[src/rtl/fp_add_pkg.sv]
// Shared types and constants for the two-requester floating-point add arbiter.
package fp_add_pkg;
    typedef enum logic [1:0] {IDLE, BUSY, DONE} state_t;

    localparam int              FP_W    = 32;
    localparam int              LAT_MAX = 4;
    localparam logic [FP_W-1:0] FP_ZERO = 32'h0000_0000;
    localparam logic [FP_W-1:0] FP_ONE  = 32'h3F80_0000;
    localparam logic [FP_W-1:0] FP_QNAN = 32'h7FC0_0000;
endpackage

[src/rtl/fp_adder.sv]
// Combinational IEEE-754 single-precision adder, round-to-nearest-even,
// gradual underflow, canonical quiet NaN for invalid operations.
module fp_adder
    import fp_add_pkg::*;
(
    input  logic [FP_W-1:0] a,
    input  logic [FP_W-1:0] b,
    output logic [FP_W-1:0] sum
);
    logic [FP_W-1:0] big, sml;
    logic [7:0]      big_e, sml_e, diff;
    logic [26:0]     big_m, sml_m, sml_mask, aligned, norm;
    logic [27:0]     raw;
    logic [8:0]      exp_n, shamt;
    logic [4:0]      lz;
    logic [24:0]     rounded;
    logic            a_nan, b_nan, a_inf, b_inf, round_up;

    always_comb begin
        // NOTE: every variable gets a default first so no path through the block infers a latch.
        sum      = FP_ZERO;
        sml_mask = '0;
        lz       = 5'd27;
        shamt    = '0;
        norm     = '0;
        a_nan = (&a[30:23]) && (|a[22:0]);
        b_nan = (&b[30:23]) && (|b[22:0]);
        a_inf = (&a[30:23]) && !(|a[22:0]);
        b_inf = (&b[30:23]) && !(|b[22:0]);
        if (a[30:0] < b[30:0]) begin
            big = b;
            sml = a;
        end else begin
            big = a;
            sml = b;
        end
        big_e = (big[30:23] == 8'd0) ? 8'd1 : big[30:23];
        sml_e = (sml[30:23] == 8'd0) ? 8'd1 : sml[30:23];
        big_m = {|big[30:23], big[22:0], 3'b000};
        sml_m = {|sml[30:23], sml[22:0], 3'b000};
        diff  = big_e - sml_e;
        // Bits shifted out of the smaller operand collapse into a sticky bit.
        if (diff >= 8'd27) begin
            aligned = {26'd0, |sml_m};
        end else begin
            sml_mask = (27'd1 << diff) - 27'd1;
            aligned  = (sml_m >> diff) | {26'd0, |(sml_m & sml_mask)};
        end
        raw = (big[31] ^ sml[31]) ? ({1'b0, big_m} - {1'b0, aligned})
                                  : ({1'b0, big_m} + {1'b0, aligned});
        exp_n = {1'b0, big_e};
        if (raw[27]) begin
            norm  = raw[27:1] | {26'd0, raw[0]};
            exp_n = exp_n + 9'd1;
        end else begin
            for (int i = 0; i < 27; i++) if (raw[i]) lz = 5'(26 - i);
            shamt = ({4'd0, lz} < exp_n - 9'd1) ? {4'd0, lz} : exp_n - 9'd1;
            norm  = raw[26:0] << shamt;
            exp_n = exp_n - shamt;
        end
        round_up = norm[2] && ((|norm[1:0]) || norm[3]);
        rounded  = {1'b0, norm[26:3]} + {24'd0, round_up};
        if (rounded[24]) begin
            rounded = rounded >> 1;
            exp_n   = exp_n + 9'd1;
        end
        if (a_nan || b_nan || (a_inf && b_inf && (a[31] != b[31]))) sum = FP_QNAN;
        else if (a_inf)              sum = a;
        else if (b_inf)              sum = b;
        else if (raw == 28'd0)       sum = {big[31] & sml[31], 31'd0};
        else if (exp_n >= 9'd255)    sum = {big[31], 8'hFF, 23'd0};
        else sum = {big[31], rounded[23] ? exp_n[7:0] : 8'd0, rounded[22:0]};
    end
endmodule

[src/rtl/fp_add_arbiter.sv]
// Round-robin arbiter sharing one fp_adder between two requesters,
// one operation in flight, result held until the consumer accepts it.
module fp_add_arbiter
    import fp_add_pkg::*;
#(
    parameter int LAT = 2
) (
    input  logic            clk,
    input  logic            rst,
    input  logic            req0_valid,
    output logic            req0_ready,
    input  logic [FP_W-1:0] req0_a,
    input  logic [FP_W-1:0] req0_b,
    input  logic            req1_valid,
    output logic            req1_ready,
    input  logic [FP_W-1:0] req1_a,
    input  logic [FP_W-1:0] req1_b,
    output logic            res_valid,
    input  logic            res_ready,
    output logic [FP_W-1:0] res_data,
    output logic            res_id,
    output logic            busy
);
    localparam int         LAT_C    = (LAT < 1) ? 1 : ((LAT > LAT_MAX) ? LAT_MAX : LAT);
    localparam logic [1:0] CNT_LAST = 2'(LAT_C - 1);

    state_t          state;
    logic [1:0]      cnt;
    logic            last_grant, grant, hs;
    logic [FP_W-1:0] op_a, op_b, sum;

    // Under contention the requester not served last wins; ready never depends on res_ready.
    always_comb begin
        grant      = (req0_valid && req1_valid) ? ~last_grant : req1_valid;
        hs         = (state == IDLE) && !rst && (req0_valid || req1_valid);
        req0_ready = hs && !grant;
        req1_ready = hs && grant;
    end

    assign res_valid = (state == DONE);
    assign busy      = (state != IDLE);

    fp_adder u_adder (
        .a   (op_a),
        .b   (op_b),
        .sum (sum)
    );

    // NOTE: state registers use non-blocking assignments so every flop samples pre-edge values.
    always_ff @(posedge clk or posedge rst) begin
        if (rst) begin
            state      <= IDLE;
            cnt        <= '0;
            last_grant <= 1'b1;
            op_a       <= FP_ZERO;
            op_b       <= FP_ZERO;
            res_data   <= FP_ZERO;
            res_id     <= 1'b0;
        end else begin
            unique case (state)
                IDLE: if (hs) begin
                    state      <= BUSY;
                    cnt        <= '0;
                    last_grant <= grant;
                    res_id     <= grant;
                    op_a       <= grant ? req1_a : req0_a;
                    op_b       <= grant ? req1_b : req0_b;
                end
                BUSY: begin
                    cnt <= cnt + 2'd1;
                    if (cnt == CNT_LAST) begin
                        state    <= DONE;
                        res_data <= sum;
                    end
                end
                DONE:    if (res_ready) state <= IDLE;
                default: state <= IDLE;
            endcase
        end
    end
endmodule

[config.mk]
export PLATFORM = ihp-sg13g2
export DESIGN_NAME = fp_add_arbiter
export DESIGN_NICKNAME = d
export VERILOG_FILES = /design/src/rtl/fp_add_pkg.sv /design/src/rtl/fp_adder.sv /design/src/rtl/fp_add_arbiter.sv
export SDC_FILE = /design/constraint.sdc
export NUM_CORES = 1
export LEC_CHECK = 0
export ABC_CLOCK_PERIOD_IN_PS = 8500
export BUFFER_PORTS_ARGS = -buffer_cell sg13g2_buf_1
export CORE_ASPECT_RATIO = 2
export CORE_UTILIZATION = 60
export DETAILED_ROUTE_END_ITERATION = 10
export PLACE_DENSITY = 0.84
export SLEW_MARGIN = 5
export SYNTH_ARGS = -nofsm -noshare
export SYNTH_HDL_FRONTEND = slang
export SYNTH_SLANG_ARGS = --single-unit
[constraint.sdc]
create_clock -name clk -period 8.5 [get_ports clk]
set_input_delay 0.425 -clock clk [delete_from_list [all_inputs] [get_ports clk]]
set_output_delay 0.425 -clock clk [all_outputs]
set_load 0.005 [all_outputs]
# Word level (Yosys, flattened, before mapping)
# Index checks and enable logic that the tools add are counted.
[op_classes]
n_addsub = 10
n_mul = 0
div = 0
magnitude_cmp = 4
n_eq_ne = 7
n_shift = 3
mux = 54
n_bitwise = 6
n_reduce_logical = 39
[ops]
columns = ["cell", "n"]
rows = [
  ["$mux W32", 8],
  ["$mux W5", 17],
  ["$mux W27", 2],
  ["$or A27 B1 Y27", 2],
  ["$reduce_or A23 Y1", 2],
  ["$mux W4", 8],
  ["$lt A31 B31 Y1", 1],
  ["$mux W31", 1],
  ["$reduce_or A31 Y1", 1],
  ["$add A27 B27 Y28", 1],
  ["$logic_not A28 Y1", 1],
  ["$mux W28", 1],
  ["$sub A27 B27 Y28", 1],
  ["$and A27 B27 Y27", 1],
  ["$mux W9", 3],
  ["$reduce_or A27 Y1", 1],
  ["$shl A1 B8 Y27 const A", 1],
  ["$shl A27 B9 Y27", 1],
  ["$shr A27 B8 Y27", 1],
  ["$sub A27 B1 Y27 const B", 1],
  ["$add A24 B1 Y25", 1],
  ["$mux W24", 1],
  ["$mux W8", 3],
  ["$logic_not A8 Y1", 2],
  ["other kinds (31)", 61],
]
[totals]
ff_bits = 102
latch_bits = 0
ram_bits = 0
rom_bits = 0
in_bits = 133
output_inout_bits = 37
wordCells = 130
memories = 0

# Depth between registers and ports, before layout
# Gate-level depths: netlist of run 1.
[logic_depth]
depth_word = 56
mapped_depth = 63
ltp_nobuf = 38

# Cells and area by module
# Synthesis of run 1 repeated with hierarchy kept, for this count alone.
[unflattened]
hier_cells = 3536
hier_area_um2 = 40468.9
[by_module_without_submodules]
columns = ["module", "n_inst", "cells_per_inst", "area_per_inst_um2", "seq_area_each_um2"]
rows = [
  ["fp_adder", 1, 2980, 30656.7, 0.0],
  ["fp_add_arbiter", 1, 556, 9812.3, 4996.9],
]

# Least setup slack after synthesis of run 1
# No wires, ideal clock.
[synth_path]
kind = "register to register"
from = "register op_a[27]"
to = "register res_data[29]"
arrival_ps = 6654
t_required_ps = 8372
slack_ps = 1718
path_stages_with_launch = 58
period_less_slack_ps = 6782
cell_sequence = "dfrbpq_1 buf_16 xnor2_1 and3_1 buf_8 nand4_1 a221oi_1 or4_1 buf_8 a221oi_1 buf_4 or4_1 buf_2 a221oi_1 buf_2 or4_1 buf_2 nor4_1 (+22 left out) buf_4 nor4_1 or3_1 a221oi_1 and3_1 buf_2 and4_1 buf_2 nand4_1 buf_4 nor4_2 buf_8 and2_1 buf_2 a221oi_1 xor2_1 nand2_1 a22oi_1"
[synth_via]
elab_chain_cells = 56
[synth_lines]
columns = ["element", "line", "text"]
rows = [
  ["start: declaration", "fp_add_arbiter.sv:30", "logic [FP_W-1:0] op_a, op_b, sum;"],
  ["start signal: assignment", "fp_add_arbiter.sv:66", "op_a <= grant ? req1_a : req0_a;"],
  ["$lt A31 B31 Y1", "fp_adder.sv:30", "if (a[30:0] < b[30:0]) begin"],
  ["$mux W32", "fp_adder.sv:30", ""],
  ["$logic_not A8 Y1, on equally long branches", "fp_adder.sv:37, fp_adder.sv:38", ""],
  ["$mux W8, on equally long branches", "fp_adder.sv:37, fp_adder.sv:38", ""],
  ["$sub A8 B8 Y8", "fp_adder.sv:41", "diff = big_e - sml_e;"],
  ["$shl A1 B8 Y27", "fp_adder.sv:46", "sml_mask = (27'd1 << diff) - 27'd1;"],
  ["$sub A27 B1 Y27", "fp_adder.sv:46", ""],
  ["$and A27 B27 Y27", "fp_adder.sv:47", "aligned = (sml_m >> diff) | {26'd0, |(sml_m & sml_mask)};"],
  ["(+40 left out)", "-", ""],
  ["$add A24 B1 Y25", "fp_adder.sv:62", "rounded = {1'b0, norm[26:3]} + {24'd0, round_up};"],
  ["$mux W9 / $mux W24 (equally long branches)", "fp_adder.sv:63", "if (rounded[24]) begin"],
  ["$ge A9 B8 Y1 / $mux W8 (equally long branches)", "fp_adder.sv:71, fp_adder.sv:72", ""],
  ["$mux W31", "fp_adder.sv:71", "else if (exp_n >= 9'd255) sum = {big[31], 8'hFF, 23'd0};"],
  ["$mux W32", "fp_adder.sv:70", "else if (raw == 28'd0) sum = {big[31] & sml[31], 31'd0};"],
  ["$mux W32", "fp_adder.sv:69", "else if (b_inf) sum = b;"],
  ["$mux W32", "fp_adder.sv:68", "else if (a_inf) sum = a;"],
  ["$mux W32 *", "fp_adder.sv:67", "if (a_nan || b_nan || (a_inf && b_inf && (a[31] != b[31]))) sum = FP_QNAN;"],
  ["end signal: assignment", "fp_add_arbiter.sv:73", "res_data <= sum;"],
  ["end: declaration", "fp_add_arbiter.sv:20", "output logic [FP_W-1:0] res_data,"],
]
# Every way passes the cells marked *; elsewhere a longest branch is shown, timed or not. The select of a mux whose other input is x is not followed.
# A chain may end at the register's enable or synchronous reset.

# Final worst setup path of run 1
[layout_path]
from = "register op_a[27]"
to = "register res_data[4]"
[layout_via]
elab_chain_cells = 56
[layout_lines]
columns = ["element", "line"]
rows = [
  ["$lt A31 B31 Y1", "fp_adder.sv:30"],
  ["$mux W32", "fp_adder.sv:30"],
  ["$logic_not A8 Y1, on equally long branches", "fp_adder.sv:37, fp_adder.sv:38"],
  ["$mux W8, on equally long branches", "fp_adder.sv:37, fp_adder.sv:38"],
  ["$sub A8 B8 Y8", "fp_adder.sv:41"],
  ["$shl A1 B8 Y27", "fp_adder.sv:46"],
  ["$sub A27 B1 Y27", "fp_adder.sv:46"],
  ["$and A27 B27 Y27", "fp_adder.sv:47"],
  ["(+40 left out)", "-"],
  ["$add A24 B1 Y25", "fp_adder.sv:62"],
  ["$mux W9", "fp_adder.sv:63"],
  ["$ge A9 B8 Y1", "fp_adder.sv:71"],
  ["$mux W31", "fp_adder.sv:71"],
  ["$mux W32", "fp_adder.sv:70"],
  ["$mux W32", "fp_adder.sv:69"],
  ["$mux W32", "fp_adder.sv:68"],
  ["$mux W32 *", "fp_adder.sv:67"],
]
# Marks and branches as above.

==> results.env, run 1 <==
SYNTH_CELLS=2756
WORST_R2R_STARTPOINT='op_a[27]'
FINAL_LAYOUT_WORST_HOLD_SLACK_NS=0.277
STATUS='complete, but fails checks'
CLK-INSERTION-DELAY-LATE_NS=0.24
SYNTH_AREA_UM2=32700
TIMING_HOLD_VIOLATIONS_FINAL=0
MOST_COMMON_CELL_AFTER_LAYOUT_FILL_AND_TAPS_ASIDE='sg13g2_buf_1'
WORST_EP_ARRIVAL_TIME_NS=8.37
YS_SEQ_ELEMENTS=102
GRT_REMAINING_OVERFLOW=0
FLOW.AREA_GROWTH_FROM_SYNTHESIS_PCT=7.25
CTS.PATH.MAX_BUFFERS=2
PLACE.PORT_BUFFERS=169
DETAIL_ROUTE.FIRST_PASS.ITERATIONS=5
MAPPEDNETLISTNETS=2889
END_KIND='flop'
DETAILROUTE.VIA_COUNT=23000
ROUTE.DETAILED.DRC=0
FINAL_UTIL_PCT=64.9
TRITONCTS='done'
DRV_FANOUT=1
CRITPATHLAUNCHTYPE='flop'
GLOBAL_ROUTE_WIRE_LENGTH_BEFORE_REPAIR_UM=139000
CTS_HTREE_LEVELS=4
DIE_AREA_UM2=73100
ACHIEVABLE-FREQUENCY_GHz=0.121
TRACK_USAGE_PCT=16.6
TIGHTESTPINTRANSITION_NS=0.469
DRIVE_GT1_SHARE_PCT=4.71
ROUTED_WL_UM=94800
ANT_NETS=0
AVGROUTEDWIREPERCELL_UM=31.0
FIN_CRIT_SH_PCT=97.3
STD_CELL_ROWS=87
CTS.ROOT.BUFFER_CELL='sg13g2_buf_16'
MIN_FROM='res_data[19]'
WORST_PATH_MAXIMUM_FANOUT=8
DIE_Y_UM=365
CRIT_PATH_START='op_a[27]'
WORST_EP_REQUIRED_TIME_NS=8.59
VIA_COUNT_OF_THE_FIRST_GLOBAL_ROUTING_PASS=19800
WORSTSETUPPATHTYPE='flop to flop'
CTS.REPORTEDPATHS.CLKPINSLEW_NS=0.03
FAILED_CHECKS='fanout limit'
TIMING.FINAL.CRIT_PERIOD_NS=8.27
NETS=3183
INSERTEDDIODECOUNT=0
REG2REG_SLACK_NS=0.23
INITIAL_UTILIZATION_PCT=60.5
HOLDCRITPATHCLASS='flop to flop'
CRITICAL_PATH_S_SLOWEST_CELL='sg13g2_dfrbpq_1'
POST_CTS_HOLD_BUFFER_COUNT=0
CTS_BUFFERS=17
MOSTFREQUENTLAYOUTCELLS='568 x sg13g2_buf_1, 252 x sg13g2_nand2_1, 252 x sg13g2_a21oi_1, 240 x sg13g2_o21ai_1, 226 x sg13g2_nor2_1'
TAPCELLCOUNT=0
FINAL_SETUP_VIOLATING_ENDPOINTS=0
GP_CONGESTION=0.675
CLOCK-SKEW-FINAL_NS=0.0308
GRT_MAX_DEGREE=17
NUMCLOCKSINKS=102
CRITPATHMAXSTAGEDELAY_NS=0.29
SYNTH_CELL_TYPE_COUNT=39
YS_SEQ_AREA_SHARE_PCT=15.3
IO_PINS=170
HEADROOM_TO_THE_MAX_SLEW_LIMIT_PCT=81.3
INITIAL_ANTENNA_VIOLATION_COUNT=0
CORE_REGION_AREA_UM2=54100
SLEW_VIOLATIONS=0
SYNTHESIZED_AREA_PER_CELL_UM2=11.9
MAX_CAP_CHECK_VIOLATION_COUNT=0
YS_WARN_COUNT=1
DIE_W_UM=200
DETAIL_ROUTE.VIAS_PER_CELL=7.52
DETAILEDPLACEMENTHPWL_UM=79300
INITIALDRTVIOLATIONCOUNT=2828
CRITICAL_PATH.MOST_COMMON_CELL='sg13g2_buf_1'
-- metal layers --
| layer | track usage, % | vias to the layer above | wire (um) |
|---|---|---|---|
| Metal3 | 16.8 | 2443 | 28800 |
| Metal4 | 10.2 | 166 | 25000 |
| Metal5 | 0 | - | 482 |
| Metal1 | - | 10300 | - |
| Metal2 | 42.8 | 10100 | 40600 |
-- synth_stat cells --
cell	count	share of area [%]
sg13g2_o21ai_1	240	6.6
sg13g2_nor3_2	5	0.25
sg13g2_nand2b_1	79	2.2
sg13g2_a21oi_2	13	0.58
sg13g2_nand3_1	90	2.5
sg13g2_mux4_1	21	2.4
sg13g2_nor2_2	3	0.10
sg13g2_or4_1	18	0.80
sg13g2_nor2b_1	50	1.4
sg13g2_buf_8	20	1.4
sg13g2_inv_1	81	1.3
sg13g2_nand3b_1	11	0.43
sg13g2_a21oi_1	252	7.0
sg13g2_nand2_2	10	0.33
sg13g2_nor4_1	38	1.3
sg13g2_or2_1	42	1.2
sg13g2_and2_1	137	3.8
sg13g2_nor3_1	67	1.9
sg13g2_nor2_1	229	5.1
sg13g2_a21o_1	76	2.9
sg13g2_xor2_1	38	1.7
sg13g2_a22oi_1	68	2.3
sg13g2_buf_2	81	2.2
sg13g2_and3_2	1	0.039
sg13g2_dfrbpq_1	102	15
sg13g2_nor2b_2	1	0.039
sg13g2_or3_1	21	0.81
sg13g2_and4_1	10	0.44
sg13g2_buf_16	3	0.42
sg13g2_nand2_1	252	5.6
sg13g2_nand4_1	44	1.5
sg13g2_nor4_2	11	0.73
sg13g2_a221oi_1	68	3.0
sg13g2_xnor2_1	78	3.5
sg13g2_and3_1	32	1.2
sg13g2_buf_1	226	5.0
sg13g2_mux2_1	201	11
sg13g2_and4_2	1	0.050
sg13g2_buf_4	36	1.6
-- kinds of logic after synthesis --
group | share of synthesized area (%)
flops | 15.3
compound gates | 22.4
simple gates | 31.5
buf+inv | 12.1
mux | 13.6
xor+xnor | 5.14
-- stage by stage --
step,cell area (um2),instances,worst slack (ns),TNS (ns)
finish,35100,3058,0.228,0
global route,35100,3058,-0.101,-0.959
CTS,34500,2996,0.0282,0
detailed placement,33700,2962,-0.331,-9.16
global placement,33700,2962,-0.0353,-0.616
floorplan,32700,2756,1.72,0
-- timing repair --
action / in CTS / in global routing
gates resized for setup: 1 / 14
setup buffers: 7 / 62
pin swaps: 5 / 35
setup endpoints to repair: 31 / 31
-- worst max-delay path: cells and delay by family, from the launching register on --
kind / cells / cell delay (ns)
buf+inv: 16 / 2.03
xor+xnor: 2 / 0.33
compound gates: 16 / 2.19
simple gates: 19 / 3.26
flops: 1 / 0.29
-- final timing paths --
kind | endpoint | cells past startpoint
min in group asynchronous | op_a[29] | 2
max in group asynchronous | op_b[3] | 7
hold reg to reg | res_data[19] | 2
setup reg to reg | res_data[4] | 53
setup / recovery | res_data[4] | 53
hold / removal | res_data[19] | 2
-- registers in the layout (all words and copies together), names as in the netlist --
register and cells:
state 2, res_data 32, op_a 32, op_b 32, cnt 2, res_id 1
last_grant 1
-- cell type report --
cell class | count | area, um2
multi-input cells | 2207 | 23800
clock inverters | 10 | 54.4
clock buffers | 17 | 771
repair buffers | 641 | 5020
flip-flops and latches | 102 | 5000
inverters | 81 | 441
fillers | 2870 | 19000
Power of run 1 is left out: the tool's default activity adds up to more than one toggle a clock period on the data nets, which glitch-free logic cannot reach.
==> run 2: changes to the inputs <==
==> constraint.sdc (replaced) <==
create_clock -name clk -period 8.5 [get_ports clk]
set_input_delay 0.425 -clock clk [delete_from_list [all_inputs] [get_ports clk]]
set_output_delay 0.425 -clock clk [all_outputs]
set_load 0.02 [all_outputs]
==> results.env, run 2 (synthesis gave the netlist of run 1 again) <==
DETAILROUTE.VIA_COUNT=22600
CLOCK-SKEW-FINAL_NS=0.0100
TIGHTESTPINTRANSITION_NS=0.483
PLACE.PORT_BUFFERS=169
CTS.PATH.MAX_BUFFERS=2
FIN_CRIT_SH_PCT=96.1
DIE_W_UM=200
AVGROUTEDWIREPERCELL_UM=30.7
FINAL-INSTANCE-COUNT-EXCL-FILL=3037
ROUTE.DETAILED.DRC=0
WORST_EP_REQUIRED_TIME_NS=8.59
WORSTPATHBUFFERINVERTERCOUNT=15
DRIVE_GT1_SHARE_PCT=4.21
SLEW_VIOLATIONS=0
FINAL_SETUP_VIOLATING_ENDPOINTS=0
CTS_BUFFERS=17
SLACK_OF_THE_CRITICAL_PATH_NS=0.333
CTS.ROOT.BUFFER_CELL='sg13g2_buf_16'
NETS=3162
MAX_CAP_CHECK_VIOLATION_COUNT=0
IO_PINS=170
N_FILL_CELL=2873
INITIALDRTVIOLATIONCOUNT=2728
MOST_COMMON_CELL_AFTER_LAYOUT_FILL_AND_TAPS_ASIDE='sg13g2_buf_1'
WORST_PATH_MAXIMUM_FANOUT=8
DP_SLACK_NS=0.0362
ACHIEVABLE-FREQUENCY_GHz=0.122
TRITONCTS='done'
NUMCLOCKSINKS=102
DRV_FANOUT=1
TIMING.REG2REG.WORST_PATH_DEPTH=51
TIMING_HOLD_VIOLATIONS_FINAL=0
GLOBAL_ROUTE_WIRE_LENGTH_BEFORE_REPAIR_UM=137000
WORST_R2R_STARTPOINT='op_a[26]'
DIE_Y_UM=365
STATUS='complete, but fails checks'
VIA_COUNT_OF_THE_FIRST_GLOBAL_ROUTING_PASS=19800
DETAIL_ROUTE.VIAS_PER_CELL=7.46
CTS.REPORTEDPATHS.CLKPINSLEW_NS=0.03
FINAL_LAYOUT_WORST_HOLD_SLACK_NS=0.279
CLK-INSERTION-DELAY-LATE_NS=0.23
FINAL_UTIL_PCT=64.5
WORST_EP_ARRIVAL_TIME_NS=8.26
TAPCELLCOUNT=0
END_KIND='flop'
AREA_OCCUPIED_BY_MULTI_INPUT_GATES_UM2=23800
TRACK_USAGE_PCT=16.3
WORSTSETUPPATHTYPE='flop to flop'
GRT_MAX_DEGREE=17
GRT_REMAINING_OVERFLOW=0
REG.LARGEST.LIST='op_a x32, op_b x32, res_data x32'
MIN_FROM='res_data[11]'
STD_CELL_ROWS=87
HEADROOM_TO_THE_MAX_SLEW_LIMIT_PCT=80.7
CORE_REGION_AREA_UM2=54100
HOLD_PATH_DEPTH=2
REG2REG_SLACK_NS=0.33
INSERTEDDIODECOUNT=0
GP_CONGESTION=0.708
CP_TOP_FAMILY='simple AND/OR/NAND/NOR gates'
CRITICAL_PATH_S_SLOWEST_CELL='sg13g2_a221oi_1'
ROUTED_WL_UM=93100
HOLDCRITPATHCLASS='flop to flop'
FAILED_CHECKS='fanout limit'
TIMING.FINAL.CRIT_PERIOD_NS=8.17
REG2REG_TO='res_data[7]'
FLOW.AREA_GROWTH_FROM_SYNTHESIS_PCT=6.64
CRITPATHLAUNCHTYPE='flop'
CRITPATHMAXSTAGEDELAY_NS=0.30
FF_LATCH_AREA_UM2=5000
INITIAL_ANTENNA_VIOLATION_COUNT=0
INITIAL_UTILIZATION_PCT=60.5
CTS_HTREE_LEVELS=4
CRITICAL_PATH.MOST_COMMON_CELL='sg13g2_buf_2'
HOLD-PATH-ENDPOINT='res_data[11]'
ANT_NETS=0
MOSTFREQUENTLAYOUTCELLS='558 x sg13g2_buf_1, 252 x sg13g2_nand2_1, 250 x sg13g2_a21oi_1, 240 x sg13g2_o21ai_1, 229 x sg13g2_nor2_1'
DETAILEDPLACEMENTHPWL_UM=78600
DIE_AREA_UM2=73100
DETAIL_ROUTE.FIRST_PASS.ITERATIONS=5
DP_CELLS=2955
==> run 2: cell types whose count changed in the layout (fill, tap and decap cells not counted), moves of 2 or more <==
cell / previous run / this run
sg13g2_buf_1: 568 / 558
sg13g2_buf_2: 51 / 45
sg13g2_buf_4: 9 / 4
sg13g2_nor2_1: 226 / 229
sg13g2_nor2_2: 6 / 3
sg13g2_a21o_1: 74 / 76
sg13g2_a21o_2: 2 / 0
sg13g2_a21oi_1: 252 / 250
sg13g2_a21oi_2: 13 / 15
==> run 2: cell type report <==
cell class,count,share of cell area [%]
Multi-Input combinational cell,2207,68.3
Sequential cell,102,14.3
Timing Repair Buffer,620,13.8
Clock buffer,17,2.21
Inverter,81,1.26
Clock inverter,10,0.156
==> run 2: worst max-delay path by stage <==
stage	endpoint	from	depth (start not counted)
finish	res_data[7]	op_a[26]	51
global route	res_data[7]	op_a[26]	48
CTS	res_data[7]	op_a[27]	48
detailed placement	res_data[18]	op_a[27]	45
global placement	res_data[11]	op_a[27]	46
floorplan	res_data[29]	op_a[27]	57
==> run 2: worst register-to-register path: cells and delay by family, from the launching register on <==
kind	cells	stage delay [ns]
buf+inv	15	2.18
compound gates	16	2.18
flops	1	0.28
simple gates	16	2.41
xor+xnor	2	0.45
mux	2	0.51
==> run 2: metal layers <==
layer   share of wire, %  routed length (um)  track usage (%)
Metal3                31               28900             17.1
Metal5              0.25                 229                0
Metal2                42               39300             41.4
Metal4                26               24700             10.2
==> run 2: repair_timing <==
item,CTS,global route
pin swaps,1,28
hold buffers,0,0
setup buffers,1,54
endpoints found under the hold margin,0,0
gates resized for setup,0,4
setup endpoints to repair,12,31
==> run 2: metrics by stage <==
stage | area (um2) | TNS [ns]
6_report | 34900 | 0
5_1_grt | 34900 | -1.68
4_1_cts | 34400 | 0
3_5_place_dp | 33600 | 0
3_3_place_gp | 33600 | 0
2_1_floorplan | 32700 | 0
Power of run 2 is left out for the same reason.
==> run 3: changes to the inputs <==
--- a/config.mk
+++ b/config.mk
@@ -10,8 +10,9 @@
 export CORE_ASPECT_RATIO = 2
 export CORE_UTILIZATION = 60
 export DETAILED_ROUTE_END_ITERATION = 10
-export PLACE_DENSITY = 0.84
+export PLACE_DENSITY = 0.83
 export SLEW_MARGIN = 5
 export SYNTH_ARGS = -nofsm -noshare
 export SYNTH_HDL_FRONTEND = slang
+export SYNTH_HIERARCHICAL = 1
 export SYNTH_SLANG_ARGS = --single-unit
==> results.env, run 3 <==
VIA_COUNT_OF_THE_FIRST_GLOBAL_ROUTING_PASS=26400
YS_SEQ_AREA_SHARE_PCT=12.3
SYNTH_AREA_UM2=40500
MAPPEDNETLISTNETS=3669
DETAIL_ROUTE.VIAS_PER_CELL=7.83
CLOCK-SKEW-FINAL_NS=0.0313
TIMING.FINAL.CRIT_PERIOD_NS=8.35
DETAILEDPLACEMENTHPWL_UM=113000
DRIVE_GT1_SHARE_PCT=4.48
ROUTE.DETAILED.DRC=2
END_KIND='flop'
INITIAL_UTILIZATION_PCT=60.8
SYNTH_CELL_TYPE_COUNT=42
CRITPATHLAUNCHTYPE='flop'
GRT_REMAINING_OVERFLOW=0
ROUTED_WL_UM=133000
SYNTHESIZED_AREA_PER_CELL_UM2=11.4
YS_WARN_COUNT=4
SYNTH_COMB_AREA_LEADER='simple AND/OR/NAND/NOR gates'
SYNTH_SIMPLE_GATE_AREA_SHARE_PCT=38.8
NUMCLOCKSINKS=102
DRV_FANOUT=1
DIE_W_UM=219
MOSTFREQUENTLAYOUTCELLS='870 x sg13g2_buf_1, 320 x sg13g2_o21ai_1, 302 x sg13g2_nor2_1, 275 x sg13g2_nand2_1, 200 x sg13g2_a21oi_1'
TAPCELLCOUNT=0
CTS_HTREE_LEVELS=4
MUX_CELL_AREA_SHARE_AFTER_SYNTHESIS_PCT=6.76
FLOW.AREA_GROWTH_FROM_SYNTHESIS_PCT=6.25
INITIAL_ANTENNA_VIOLATION_COUNT=0
TIMING_HOLD_VIOLATIONS_FINAL=0
IO_PINS=170
CRITICAL_PATH.MOST_COMMON_CELL='sg13g2_a221oi_1'
GP_CONGESTION=0.753
MOST_COMMON_CELL_AFTER_LAYOUT_FILL_AND_TAPS_ASIDE='sg13g2_buf_1'
NETS=4102
REG.LARGEST.LIST='op_a x32, op_b x32, res_data x32'
DETAILROUTE.VIA_COUNT=31100
CLK-INSERTION-DELAY-LATE_NS=0.25
SYNTH_COMMONEST_CELLS='320 x sg13g2_o21ai_1, 302 x sg13g2_nor2_1, 275 x sg13g2_nand2_1'
REG2REG_SLACK_NS=0.15
GLOBAL_ROUTE_WIRE_LENGTH_BEFORE_REPAIR_UM=192000
WL_METAL4_UM=43300
TRACK_USAGE_PCT=19.2
DIE_AREA_UM2=88000
YOSYS.AREA_SHARE.XOR_XNOR_PCT=3.87
SLEW_VIOLATIONS=0
CRITPATHMAXSTAGEDELAY_NS=0.28
SHARE_OF_THE_SYNTHESIZED_AREA_IN_THE_TOP_CELL_TYPE_PCT=12.3
MAX_CAP_CHECK_VIOLATION_COUNT=0
FIN_CRIT_SH_PCT=98.2
CTS.ROOT.BUFFER_CELL='sg13g2_buf_16'
DETAIL_ROUTE.FIRST_PASS.ITERATIONS=11
FINAL_LAYOUT_WORST_HOLD_SLACK_NS=0.307
YS_SEQ_ELEMENTS=102
CTS.REPORTEDPATHS.CLKPINSLEW_NS=0.03
ANT_NETS=0
RSZ_0062_RAISED_AFTER_GLOBAL_ROUTING='no'
WORST_EP_REQUIRED_TIME_NS=8.63
SETUP_TOTAL_NEGATIVE_SLACK_NS=0
FINAL_SETUP_VIOLATING_ENDPOINTS=0
PLACE.PORT_BUFFERS=169
DIE_Y_UM=402
CTS.PATH.MAX_BUFFERS=2
TRITONCTS='done'
LIBRARY_CELL_OCCUPYING_THE_MOST_AREA_IN_THE_POST_SYNTHESIS_NETLIST='sg13g2_dfrbpq_1'
CTS_BUFFERS=17
DP_CELLS=3921
TIGHTESTPINTRANSITION_NS=0.797
WORSTSETUPPATHTYPE='flop to flop'
GRT_MAX_DEGREE=17
STD_CELL_ROWS=96
AVGROUTEDWIREPERCELL_UM=33.4
CRITICAL_PATH_S_SLOWEST_CELL='sg13g2_nand2b_1'
SYNTH_TOP_CELLS_BY_AREA='sg13g2_dfrbpq_1 12%, sg13g2_o21ai_1 7.2%, sg13g2_mux2_1 6.1%'
SYNTH.MOST_COMMON_CELL='sg13g2_o21ai_1'
FAILED_CHECKS='DRC, fanout limit'
HOLDCRITPATHCLASS='flop to flop'
SYNTH_FLOP_CELL='sg13g2_dfrbpq_1'
CORE_REGION_AREA_UM2=66500
WL_METAL3_UM=36800
ACHIEVABLE-FREQUENCY_GHz=0.120
SYNTH_CELLS=3536
STATUS='complete, but fails checks'
FINAL-INSTANCE-COUNT-EXCL-FILL=3978
SYNTH_COMPOUND_AREA_SHARE_PCT=23.0
WL_METAL2_UM=52100
WORST_EP_ARRIVAL_TIME_NS=8.47
INITIALDRTVIOLATIONCOUNT=4733
HEADROOM_TO_THE_MAX_SLEW_LIMIT_PCT=68.2
WORST_PATH_MAXIMUM_FANOUT=8
run 3: final timing paths:
kind / from / to / cells after the start
max: op_a[14] / res_data[11] / 45
min: last_grant / last_grant / 2
max reg2reg: op_a[14] / res_data[11] / 45
min reg2reg: last_grant / last_grant / 2
max in group asynchronous: rst / op_a[1] / 7
min in group asynchronous: rst / op_b[2] / 3
run 3: cell type report:
type	instances	area (um2)
multi-input combinational	2803	29400
fill	3673	23500
timing repair buffer	956	7310
sequential	102	5000
clock buffer	17	771
inverter	89	488
clock inverter	10	54.4
antenna	1	5.44
run 3: what timing repair did:
item,CTS,global route
setup endpoints to repair,0,31
hold buffers,0,0
resized for setup,0,13
setup buffers,0,29
run 3: cell families (layout without fill, tap and decap cells):
kind of cell / Yosys count / count (layout)
AND/OR/NAND/NOR: 1678 / 1678
AO/OA/AOI/OAI: 874 / 874
multiplexers: 143 / 143
flip-flops: 102 / 102
other: 0 / 1
buffers and inverters: 631 / 1072
XOR/XNOR: 108 / 108
run 3: critical path: cells and delay by family, from the launching register on:
| family | cells | cell delay, ns |
|---|---|---|
| buffers and inverters | 9 | 1.36 |
| xor gates and xnor gates | 1 | 0.23 |
| and+or+nand+nor | 21 | 3.70 |
| AOI/OAI and AO/OA | 12 | 2.36 |
| DFF | 1 | 0.19 |
| muxes | 2 | 0.36 |
run 3: through the flow:
stage          utilization (%)  instance area (um2)  worst slack (ns)
2_1_floorplan                -                40500              1.52
6_report                  64.6                43000             0.155
3_3_place_gp              62.9                41900             0.473
4_1_cts                   64.1                42700             0.139
5_1_grt                   64.6                43000           0.00348
3_5_place_dp              62.9                41900             0.192
run 3: routing by layer:
metal	share of wire, %	GRT usage, %
Metal2	39	48.2
Metal3	28	17.5
Metal4	33	16.7
Metal5	0.53	0
Power of run 3 is left out for the same reason.
